[config.mk]
export PLATFORM = ihp-sg13g2
export DESIGN_NAME = fb_reader_flat
export DESIGN_NICKNAME = d
export VERILOG_FILES = /design/src/rtl/fb_reader_if.sv /design/src/rtl/fb_reader.sv /design/src/flat_wrapper.sv
export SDC_FILE = /design/constraint.sdc
export NUM_CORES = 1
export LEC_CHECK = 0
export BUFFER_PORTS_ARGS = -buffer_cell sg13g2_buf_2
export CORE_MARGIN = 30
export CORE_UTILIZATION = 60
export CTS_BUF_LIST = sg13g2_buf_8
export DETAILED_ROUTE_END_ITERATION = 8
export PLACE_DENSITY_LB_ADDON = 0.3
export SKIP_LAST_GASP = 1
export SLEW_MARGIN = 20
export SYNTH_ARGS = -nofsm -noshare
export SYNTH_HDL_FRONTEND = slang
export SYNTH_SLANG_ARGS = --single-unit
[constraint.sdc]
create_clock -name clk -period 1.5 [get_ports clk]
set_clock_uncertainty 0.05 [all_clocks]
set_input_delay 0.3 -clock clk [delete_from_list [all_inputs] [get_ports clk]]
set_output_delay 0.3 -clock clk [all_outputs]
set_load 0.02 [all_outputs]
[src/rtl/fb_reader_if.sv]
// Framebuffer read port and pixel stream between fb_reader (master) and its
// environment (slave): memory request/grant/data plus valid/ready pixel output.
interface fb_reader_if #(
  parameter int ADDR_W = 17,
  parameter int DATA_W = 8
);
  logic              mem_req;
  logic              mem_gnt;
  logic [ADDR_W-1:0] mem_addr;
  logic [DATA_W-1:0] mem_rdata;
  logic [DATA_W-1:0] pix_data;
  logic              pix_valid;
  logic              pix_ready;
  logic              pix_sol;
  logic              pix_sof;

  modport master (
    output mem_req, mem_addr, pix_data, pix_valid, pix_sol, pix_sof,
    input  mem_gnt, mem_rdata, pix_ready
  );

  modport slave (
    input  mem_req, mem_addr, pix_data, pix_valid, pix_sol, pix_sof,
    output mem_gnt, mem_rdata, pix_ready
  );
endinterface

[src/rtl/fb_reader.sv]
// Frame-buffer scan-out: raster-order reads with a waterfall row offset,
// streamed through a 2-entry buffer that absorbs read latency and back-pressure.
module fb_reader #(
  parameter int H_RES  = 320,
  parameter int V_RES  = 240,
  parameter int ADDR_W = 17,
  parameter int DATA_W = 8
) (
  input  logic        clk,
  input  logic        reset_n,
  input  logic        start,
  input  logic [7:0]  row_offset,
  output logic        busy,
  output logic        frame_done,
  fb_reader_if.master bus
);
  localparam int COL_W = $clog2(H_RES);
  localparam int ROW_W = $clog2(V_RES);
  localparam logic [ADDR_W-1:0] LINE_SZ  = ADDR_W'(H_RES);
  localparam logic [ADDR_W-1:0] FRAME_SZ = ADDR_W'(H_RES * V_RES);
  localparam logic [COL_W-1:0]  COL_LAST = COL_W'(H_RES - 1);
  localparam logic [ROW_W-1:0]  ROW_LAST = ROW_W'(V_RES - 1);

  typedef enum logic [1:0] {IDLE, FETCH, DRAIN} state_t;

  state_t             state, state_nxt;
  logic [COL_W-1:0]   col;
  logic [ROW_W-1:0]   y;
  logic [ADDR_W-1:0]  line_base, line_base_inc;
  logic [7:0]         ro_eff;
  logic               req, issue, pop, push, accept, done, last_pix, credit_ok;
  logic [2:0]         pending;

  logic               rd_vld_p1, rd_sol_p1, rd_sof_p1;

  logic [1:0]         occ;
  logic [DATA_W-1:0]  head_data, tail_data;
  logic               head_sol, head_sof, tail_sol, tail_sof;

  assign ro_eff        = (int'(row_offset) >= V_RES) ? 8'd0 : row_offset;
  assign line_base_inc = line_base + LINE_SZ;
  assign accept        = (state == IDLE) && start;
  assign issue         = req && bus.mem_gnt;
  assign push          = rd_vld_p1;
  assign pop           = (occ != 2'd0) && bus.pix_ready;
  assign last_pix      = (col == COL_LAST) && (y == ROW_LAST);

  // Credit counts a pop in this cycle as already freed, so one read per clock
  // sustains while the buffer plus the in-flight read never exceed two.
  assign pending   = {1'b0, occ} + {2'b00, rd_vld_p1} - {2'b00, pop};
  assign credit_ok = pending < 3'd2;
  assign done      = (state == DRAIN) && pop && (occ == 2'd1) && !rd_vld_p1;

  assign busy          = (state != IDLE);
  assign bus.mem_req   = req;
  assign bus.mem_addr  = line_base + ADDR_W'(col);
  assign bus.pix_valid = (occ != 2'd0);
  assign bus.pix_data  = head_data;
  assign bus.pix_sol   = head_sol && bus.pix_valid;
  assign bus.pix_sof   = head_sof && bus.pix_valid;

  always_ff @(posedge clk or negedge reset_n) begin
    if (!reset_n) state <= IDLE;
    else          state <= state_nxt;
  end

  always_comb begin
    state_nxt = state;
    req       = 1'b0;
    unique case (state)
      IDLE:  if (start) state_nxt = FETCH;
      FETCH: begin
        req = credit_ok;
        if (req && bus.mem_gnt && last_pix) state_nxt = DRAIN;
      end
      DRAIN: if (done) state_nxt = IDLE;
      default: state_nxt = IDLE;
    endcase
  end

  // Address generation: raster walk with per-line base and frame wrap.
  always_ff @(posedge clk or negedge reset_n) begin
    if (!reset_n) begin
      col       <= '0;
      y         <= '0;
      line_base <= '0;
    end else if (accept) begin
      col       <= '0;
      y         <= '0;
      line_base <= ADDR_W'(ro_eff) * LINE_SZ;
    end else if (issue) begin
      if (col == COL_LAST) begin
        col       <= '0;
        y         <= y + ROW_W'(1);
        line_base <= (line_base_inc == FRAME_SZ) ? '0 : line_base_inc;
      end else begin
        col <= col + COL_W'(1);
      end
    end
  end

  // Read issued -> data returns next cycle with its line/frame tags.
  always_ff @(posedge clk or negedge reset_n) begin
    if (!reset_n) begin
      rd_vld_p1  <= 1'b0;
      rd_sol_p1  <= 1'b0;
      rd_sof_p1  <= 1'b0;
      frame_done <= 1'b0;
    end else begin
      rd_vld_p1  <= issue;
      rd_sol_p1  <= issue && (col == '0);
      rd_sof_p1  <= issue && (col == '0) && (y == '0);
      frame_done <= done;
    end
  end

  // Output buffer: head register drives the stream, tail holds a second entry.
  always_ff @(posedge clk or negedge reset_n) begin
    if (!reset_n) begin
      occ       <= 2'd0;
      head_data <= '0;
      head_sol  <= 1'b0;
      head_sof  <= 1'b0;
      tail_data <= '0;
      tail_sol  <= 1'b0;
      tail_sof  <= 1'b0;
    end else begin
      unique case ({push, pop})
        2'b10: begin
          if (occ == 2'd0) begin
            head_data <= bus.mem_rdata;
            head_sol  <= rd_sol_p1;
            head_sof  <= rd_sof_p1;
          end else begin
            tail_data <= bus.mem_rdata;
            tail_sol  <= rd_sol_p1;
            tail_sof  <= rd_sof_p1;
          end
          occ <= occ + 2'd1;
        end
        2'b01: begin
          head_data <= tail_data;
          head_sol  <= tail_sol;
          head_sof  <= tail_sof;
          occ       <= occ - 2'd1;
        end
        2'b11: begin
          if (occ == 2'd1) begin
            head_data <= bus.mem_rdata;
            head_sol  <= rd_sol_p1;
            head_sof  <= rd_sof_p1;
          end else begin
            head_data <= tail_data;
            head_sol  <= tail_sol;
            head_sof  <= tail_sof;
            tail_data <= bus.mem_rdata;
            tail_sol  <= rd_sol_p1;
            tail_sof  <= rd_sof_p1;
          end
        end
        default: ;
      endcase
    end
  end
endmodule
[src/flat_wrapper.sv]
// flat-port wrapper written by rule: the top's interface ports become plain ports
module fb_reader_flat 
#(
  parameter int H_RES  = 320,
  parameter int V_RES  = 240,
  parameter int ADDR_W = 17,
  parameter int DATA_W = 8
)
  (clk, reset_n, start, row_offset, busy, frame_done, bus_mem_req, bus_mem_addr, bus_pix_data, bus_pix_valid, bus_pix_sol, bus_pix_sof, bus_mem_gnt, bus_mem_rdata, bus_pix_ready);
  fb_reader_if #(.ADDR_W(ADDR_W), .DATA_W(DATA_W)) bus_i ();
  input  logic clk;
  input  logic reset_n;
  input  logic start;
  input  logic [7:0] row_offset;
  output logic busy;
  output logic frame_done;
  output wire logic [$bits(bus_i.mem_req)-1:0] bus_mem_req;
  output wire logic [$bits(bus_i.mem_addr)-1:0] bus_mem_addr;
  output wire logic [$bits(bus_i.pix_data)-1:0] bus_pix_data;
  output wire logic [$bits(bus_i.pix_valid)-1:0] bus_pix_valid;
  output wire logic [$bits(bus_i.pix_sol)-1:0] bus_pix_sol;
  output wire logic [$bits(bus_i.pix_sof)-1:0] bus_pix_sof;
  input wire logic [$bits(bus_i.mem_gnt)-1:0] bus_mem_gnt;
  input wire logic [$bits(bus_i.mem_rdata)-1:0] bus_mem_rdata;
  input wire logic [$bits(bus_i.pix_ready)-1:0] bus_pix_ready;
  assign bus_mem_req = bus_i.mem_req;
  assign bus_mem_addr = bus_i.mem_addr;
  assign bus_pix_data = bus_i.pix_data;
  assign bus_pix_valid = bus_i.pix_valid;
  assign bus_pix_sol = bus_i.pix_sol;
  assign bus_pix_sof = bus_i.pix_sof;
  assign bus_i.mem_gnt = bus_mem_gnt;
  assign bus_i.mem_rdata = bus_mem_rdata;
  assign bus_i.pix_ready = bus_pix_ready;
  fb_reader #(.H_RES(H_RES), .V_RES(V_RES), .ADDR_W(ADDR_W), .DATA_W(DATA_W)) u_core (.clk(clk), .reset_n(reset_n), .start(start), .row_offset(row_offset), .busy(busy), .frame_done(frame_done), .bus(bus_i));
endmodule
Yosys cells after proc, flatten, opt, wreduce, memory -nomap -nowiden. Index checks and enable logic that the tools add are counted.

RAM bits: 0. Input bits: 21. Flip-flop bits (word level): 62. Output and inout bits: 31. Bits in read-only memories: 0. Memories kept: 0. Bits in latches: 0. Word-level logic and storage cells: 105.

Reduce and logical (&&, ||, !) cells: 29. $mul: 1. Add/sub/neg operators: 8. Equality and inequality tests: 15. Mux-type cells: 35. Order comparisons: 2. Shift-type cells: 0. Bitwise logic cells: 0. Div/mod/pow operators: 0.

Operator list (count): 17-bit two-way mux (4); 8-bit two-way mux (8); 9-bit two-way mux (3); 8-bit one-hot mux with 3 select lines (1); 17-bit by 9-bit adder with 17-bit output (1); 17-bit by 9-bit adder with 17-bit output, second input constant (1); 17-bit equality test, second input constant (1); 8-bit one-hot mux with 2 select lines (1); 1-bit logical AND (13); 2-bit nonzero test (6); 8-bit by 3-bit multiplier with 11-bit output, second input constant (1); 9-bit by 1-bit adder with 9-bit output, second input constant (1); 9-bit equality test, second input constant (1); 9-bit logical NOT (1); 1-bit two-way mux (9); 8-bit by 1-bit adder with 8-bit output, second input constant (1); 8-bit equality test, second input constant (1); 8-bit >= comparator, second input constant (1); 8-bit logical NOT (1); 2-bit by 1-bit equality test with 1-bit output, second input constant (3); 2-bit equality test, second input constant (3); 2-bit two-way mux (3); 2-bit by 1-bit != test with 1-bit output, second input constant (3); 2-bit != test, second input constant (3); other kinds (14) (19).

Longest topological paths before layout. Gate-level depths: netlist of run 1.

Depth in word-level cells: 8. Depth in mapped cells: 9. Gate-level depth less buffers: 6.

Worst setup path after synthesis of run 1. No wires, ideal clock.

Kind: flip-flop to output port. Start: register u_core.line_base[6]. End: output bus_mem_addr[12]. Path slack: 86 ps. Data required time: 1150 ps. Stages on the path, launching flop included: 8. Arrival time: 1064 ps. Path buffers: 1. Cell sequence: dfrbpq_1 > buf_4 > a21oi_1 > o21ai_1 > o21ai_1 > nand2_1 > and4_1 > xor2_1.

Word-level cells in the longest chain between the ends: 1.

RTL lines: start, declared (line fb_reader.sv:29) `logic [ADDR_W-1:0] line_base, line_base_inc;`; start signal, assigned (line fb_reader.sv:90) `line_base <= ADDR_W'(ro_eff) * LINE_SZ;`; start signal, assigned (line fb_reader.sv:95) `line_base <= (line_base_inc == FRAME_SZ) ? '0 : line_base_inc;`; 17-bit by 9-bit adder with 17-bit output (line fb_reader.sv:56) `assign bus.mem_addr = line_base + ADDR_W'(col);`; end, declared (line flat_wrapper.sv:18) `output wire logic [$bits(bus_i.mem_addr)-1:0] bus_mem_addr;`.

Every way passes these cells.

Final worst setup path of run 1.
Start: register u_core.line_base[6]. End: output bus_mem_addr[9].

Same word-level chain as after synthesis.

==> reports/qor.csv, run 1 <==
metric,value,unit
CP endpoint kind,output pin,
routability-driven placement congestion ratio,0.531,
die extent in x,167,um
area grow syn2layout,10.7,%
Register-to-Register Setup Slack,0.06,ns
GR Overflow Total,0,
Netlist Area Pre-Place,0.00685,sq mm
overall fraction of global-route tracks in use,0.0612,
complex-gate fraction of the synthesized area,0.103,
maximum buffer depth of the clock tree,2,
Port Buffer Count,51,
max-fanout violation count,0,
most common cell in the netlist,dfrbpq_1,
Min-Delay Endpoint,u_core.frame_done,
Crit-path slowest cell,dfrbpq_2,
hold wc startpoint,u_core.state[0],
Metal3 WL post-DR,5840,um
status,"finished, violations left",
hold violation total from the final report,0,
number of DRC violations after detailed-routing iteration 0,186,
Worst R2R Start,u_core.col[2],
Final WS setup,-0.0862,ns
Metal2 wire length,6500,um
clock transition at the registers of the reported paths,0.03,ns
fraction of the mapped netlist area in simple logic gates,0.228,
first-pass GRT wire length,20300,um
slew margin rel.,0.875,
"Warnings, synthesis",1,
mean post-synth cell area,15.9,sq um
standby leakage power,278,nW
leading post-synthesis cells by instance count,"56 x dfrbpq_1, 34 x mux2_1, 31 x nor2_1",
final period demand of the worst path,1.59,ns
diode insertion count for antenna repair,0,
count of nets after finishing,536,
max-slew violation total from the final report,0,
Boundary Pins,52,
Pwr per Cell Area,686,mW/mm^2
Worst Path Max Fanout,4,
routed wirelength normalized by instance count,25.3,um
summed area of non-filler cells in the final layout,0.00758,sq mm
clock tree from TritonCTS,done,
most frequent cell on the critical path,o21ai_1,
Crit Path Category,register to output pin,
library cell occupying the most area in the post-synthesis netlist,dfrbpq_1,
dominant combinational cell family by area after synthesis,simple AND/OR/NAND/NOR gates,
share of synthesized area spent on multiplexers,0.0930,
register area share after synthesis,0.400,
worst-case reg-to-reg path depth,7,
Setup TNS Final,-0.489,ns
minimum setup slack after placement,-0.0237,ns
register bit count reported by yosys,56,
inserted tap cell count,0,
synthesized net count,451,
number of buffers inserted during clock tree synthesis,9,
Clock Sink Count,56,
area of the core,0.0113,sq mm
clock latency on the worst-skew pair,0.18,ns
largest net degree at the start of global routing,9,
via count,3266,
ys flop type,dfrbpq_1,
"Data required, critical path",1.15,ns
half-perimeter wire length after detailed placement,10400,um
total DRC errors in the routed layout,0,
overall routed net length,13000,um
die area,0.0278,sq mm
top area cells in the synthesized netlist,"dfrbpq_1 40%, mux2_1 9.0%, xor2_1 5.1%",
row count,28,
number of antenna violations at the first check in global routing,0,
First-pass DRT Iterations,4,
Post-Synthesis Cells,430,
worst min-delay path category,register to register,
placed cell area,0.00726,sq mm
detailed-route vias per instance,6.37,
kind of launch point of the worst setup path,register,
overall power consumption,5.20,mW
routed length on Metal4,628,um
violated checks,setup timing,
Synth cell types,38,
number of hold-repair buffers added at the cts stage,0,
root cell of the clock tree,buf_8,
max cap viols,0,
H-tree depth,3,
starting density of the core,0.607,
cell depth of the worst hold path,1,
"slowest stage delay, CP",0.19,ns
via count of the first global-routing pass,3216,
worst slew pin tran,0.312,ns
proportion of layout cells with a drive suffix above 1,0.164,
RR Endpoint,u_core.col[8],
post-detailed-route count of antenna-violating nets,0,
top-area cell type share of the netlist area,0.400,
arrival time at the worst endpoint,1.24,ns
cell chain of the critical path,a21oi_2 -> o21ai_1 -> o21ai_1 -> nand2_2 -> buf_8 -> buf_1 -> xor2_1 -> buf_2,
fmax,0.630,GHz
final-report setup violation count,8,
RSZ-0062 raised after global routing,yes,
final worst-path cycle share,1.06,
worst-case vdd ir drop,10.6,mV
xor and xnor area share after synthesis,0.0826,
Vert. Die Dim,167,um
==> final cells by class <==
type,count,area [sq um]
Sequential cell,56,2750
Clock buffer,9,212
Multi-Input combinational cell,312,3480
Timing Repair Buffer,124,1070
Fill cell,551,3700
Inverter,12,65.3
==> logic make-up after synthesis <==
group / after synthesis
and+or+nand+nor: 167
AOI/OAI and AO/OA: 71
muxes: 35
DFF: 56
xor gates and xnor gates: 39
buffers and inverters: 62
==> report_power, final <==
part	total [mW]	switching [mW]	internal [mW]
combinational	1.56	0.803	0.756
sequential	2.86	0.212	2.64
clock	0.789	0.347	0.442
total	5.20	1.36	3.84
==> per-layer routing <==
metal   share of wire  track usage  vias up
Metal5              0            0        -
Metal4          0.048      0.00159        0
Metal3           0.45       0.0964      100
Metal2           0.50        0.153     1478
Metal1              -            -     1688
==> registers in the layout, summed over array words and instances, names as in the netlist <==
signal	cells
u_core.tail_sol	1
u_core.head_sol	1
u_core.bus.pix_data	8
u_core.rd_sof_p1	1
u_core.occ	2
u_core.col	9
u_core.y	8
u_core.head_sof	1
u_core.tail_sof	1
u_core.tail_data	8
u_core.state	2
u_core.frame_done	1
u_core.line_base	11
u_core.push	1
u_core.rd_sol_p1	1
==> worst max-delay path by stage <==
stage | from | end | slack, ns | cells after the start
after global placement | u_core.col[6] | bus_mem_addr[14] | 0.06 | 8
after CTS | u_core.line_base[6] | bus_mem_addr[14] | -0.1 | 8
after floorplan | u_core.line_base[6] | bus_mem_addr[12] | 0.09 | 7
after detailed placement | u_core.col[6] | bus_mem_addr[14] | -0.02 | 8
after global routing | u_core.line_base[6] | bus_mem_addr[14] | -0.20 | 8
final | u_core.line_base[6] | bus_mem_addr[9] | -0.09 | 8
==> through the flow <==
stage               hold WS (ns)  instances  utilization
CTS                        0.249        508        0.668
finish                     0.252        513        0.672
floorplan                  0.219        430            -
detailed placement         0.244        495        0.644
global route               0.268        513        0.672
global placement           0.236        495        0.644
==> critical path, delay by kind of cell (launching register included) <==
family | cells | cell delay, ns
buf+inv | 3 | 0.31
xor+xnor | 1 | 0.10
simple gates | 1 | 0.12
compound gates | 3 | 0.35
flops | 1 | 0.19
==> placed cells by master, fill, tap and decap left out, types with 2 or more instances in the layout <==
cell type and instances:
a21oi_1 24, nor4_1 3, and3_1 6, dfrbpq_1 52, mux2_1 34, o21ai_1 29, dfrbpq_2 4, or4_1 3
buf_2 56, a22oi_1 7, buf_1 63, xnor2_1 15, nand3b_1 4, inv_1 12, nor4_2 2, nand3_1 24
nand2b_1 9, nand2_1 27, a221oi_1 5, and2_1 6, nor2b_1 11, xor2_1 24, a21oi_2 2, buf_8 13
nand4_1 17, or2_1 2, nor2_1 31, a21o_1 4, and4_1 4, nor3_1 12
==> repair_timing <==
| item | 4_1_cts | 5_1_grt |
|---|---|---|
| endpoints found under the setup margin | 8 | 16 |
| resized for setup | 7 | 2 |
| hold endpoints to repair | 0 | 0 |
| setup buffers | 4 | 6 |
| pin swaps | 6 | 7 |
Power figures use the tool's default switching activity.
==> run 2, diff against run 1 <==
--- a/config.mk
+++ b/config.mk
@@ -7,7 +7,7 @@
 export LEC_CHECK = 0
 export BUFFER_PORTS_ARGS = -buffer_cell sg13g2_buf_2
 export CORE_MARGIN = 30
-export CORE_UTILIZATION = 60
+export CORE_UTILIZATION = 55
 export CTS_BUF_LIST = sg13g2_buf_8
 export DETAILED_ROUTE_END_ITERATION = 8
 export PLACE_DENSITY_LB_ADDON = 0.3
==> run 2 against run 1 <==
  * The run still ends with setup timing unresolved
  * Critical path depth decreased by 1
  * Via count decreased by 4.0%
  * Sequential power about the same
  * Global-route usage decreased by 0.30 points
  * Total power decreased by 0.80%
  * Final area decreased by 1.6%
  * First-iteration DRC count decreased by 23%
  * Setup slack about the same
  * Non-clock buffer count decreased by 12
  * Maximum frequency about the same
  * Utilization decreased by 6.1 points
  * Sequential cell count unchanged
==> reports/qor.csv, run 2 (synthesized netlist as in run 1, its figures left out) <==
metric,value,unit
status,"finished, violations left",
violated checks,setup timing,
Min-Delay Endpoint,u_core.frame_done,
number of antenna violations at the first check in global routing,0,
slew margin rel.,0.880,
Clock Sink Count,56,
Worst R2R Start,u_core.col[6],
final-report setup violation count,8,
"leading cell types in the layout, fill and taps excluded","59 x buf_2, 53 x dfrbpq_1, 51 x buf_1",
final period demand of the worst path,1.59,ns
cell depth of the worst hold path,1,
worst-case vdd ir drop,7.53,mV
Worst Path Max Fanout,5,
placed instance count,488,
final worst-path cycle share,1.06,
via count of the first global-routing pass,3211,
routed length on Metal4,252,um
arrival time at the worst endpoint,1.24,ns
routability-driven placement congestion ratio,0.510,
number of buffers inserted during clock tree synthesis,9,
overall routed net length,12600,um
maximum buffer depth of the clock tree,2,
register with the most flip-flops,u_core.line_base,
standby leakage power,336,nW
RSZ-0062 raised after global routing,yes,
half-perimeter wire length after detailed placement,10100,um
overall power consumption,5.16,mW
first-pass GRT wire length,19800,um
starting density of the core,0.561,
Pwr per Cell Area,692,mW/mm^2
detailed-route vias per instance,6.26,
die extent in x,172,um
row count,29,
area of the core,0.0122,sq mm
max FFs per register,11,
registers with the highest flip-flop counts,"u_core.line_base: 11 flops, u_core.col: 9 flops",
Final Instance Count excl. Fillers,501,
worst min-delay path category,register to register,
Crit Path Category,register to output pin,
worst-case reg-to-reg path depth,8,
total DRC errors in the routed layout,0,
number of hold-repair buffers added at the cts stage,0,
clock tree from TritonCTS,done,
Metal3 WL post-DR,6070,um
count of nets after finishing,524,
Buffers & Inverters on Critical Path,1,
Crit-path slowest cell,dfrbpq_2,
CP endpoint kind,output pin,
hold violation total from the final report,0,
RR Endpoint,u_core.line_base[12],
max-fanout violation count,0,
minimum setup slack after placement,0.0255,ns
root cell of the clock tree,buf_8,
most frequent cell on the critical path,o21ai_1,
"slowest stage delay, CP",0.19,ns
diode insertion count for antenna repair,0,
Metal2 wire length,6270,um
First-pass DRT Iterations,4,
via count,3135,
Vert. Die Dim,172,um
max-slew violation total from the final report,0,
"leading cell type in the layout, fill and taps excluded",buf_2,
kind of launch point of the worst setup path,register,
Boundary Pins,52,
max cap viols,0,
cell class contributing the biggest share of worst-path delay,compound AO/OA/AOI/OAI gates,
proportion of layout cells with a drive suffix above 1,0.172,
routed wirelength normalized by instance count,25.1,um
number of DRC violations after detailed-routing iteration 0,144,
clock transition at the registers of the reported paths,0.03,ns
Port Buffer Count,51,
Final WS setup,-0.0859,ns
highest signal layer in the routed design,Metal5,
clock latency on the worst-skew pair,0.17,ns
H-tree depth,3,
cell chain of the critical path,a21oi_2 -> o21ai_1 -> o21ai_1 -> nand2_2 -> nand4_1 -> xnor2_1 -> buf_2,
end-of-flow core utilization,0.611,
final-layout worst hold slack,0.252,ns
post-detailed-route count of antenna-violating nets,0,
largest net degree at the start of global routing,9,
GR Overflow Total,0,
worst slew pin tran,0.301,ns
hold wc startpoint,u_core.state[0],
die area,0.0295,sq mm
fmax,0.631,GHz
"Data required, critical path",1.15,ns
Register-to-Register Setup Slack,0.09,ns
overall fraction of global-route tracks in use,0.0582,
inserted tap cell count,0,
area grow syn2layout,8.95,%
## run 2: cell types whose count changed in the layout (fill, tap and decap cells not counted)
cell | previous run | this run
inv_2 | 0 | 1
nand2_1 | 27 | 25
and3_1 | 6 | 7
dfrbpq_2 | 4 | 3
inv_1 | 12 | 11
nand2_2 | 1 | 3
and3_2 | 1 | 0
buf_1 | 63 | 51
a21oi_2 | 2 | 3
buf_8 | 13 | 10
a21oi_1 | 24 | 23
buf_2 | 56 | 59
dfrbpq_1 | 52 | 53
## run 2: what timing repair did
item / in CTS / in global routing
setup buffers: 3 / 1
pin swaps: 6 / 6
gates resized for setup: 9 / 2
setup endpoints to repair: 7 / 9
## run 2: final cells by class
type                            count  area (sq um)
Fill cell                         648          4740
Multi-Input combinational cell    312          3490
Sequential cell                    56          2750
Timing Repair Buffer              112           943
Clock buffer                        9           212
Inverter                           12          67.1
## run 2: metal layers
metal   up-vias  global-route usage
Metal3       61              0.0988
Metal4        2                   0
Metal2     1400               0.138
Metal1     1672                   -
Metal5        -                   0
## run 2: how the worst max path moves through the flow
stage	cells after the start	end	start
after floorplan	7	bus_mem_addr[12]	u_core.line_base[6]
after global placement	7	bus_mem_addr[12]	u_core.col[7]
after detailed placement	8	bus_mem_addr[16]	u_core.col[7]
after CTS	7	bus_mem_addr[15]	u_core.line_base[6]
after global routing	7	bus_mem_addr[15]	u_core.line_base[6]
final	7	bus_mem_addr[15]	u_core.line_base[6]
## run 2: power breakdown
| group | switching, mW | internal (mW) |
|---|---|---|
| Clock | 0.342 | 0.442 |
| Sequential | 0.215 | 2.64 |
| Combinational | 0.791 | 0.731 |
| Total | 1.35 | 3.82 |
## run 2: per-stage QoR
| step | area [sq um] | TNS, ns |
|---|---|---|
| 5_1_grt | 7460 | -1.31 |
| 6_report | 7460 | -0.496 |
| 3_3_place_gp | 7180 | 0 |
| 2_1_floorplan | 6850 | 0 |
| 3_5_place_dp | 7180 | 0 |
| 4_1_cts | 7450 | -0.439 |
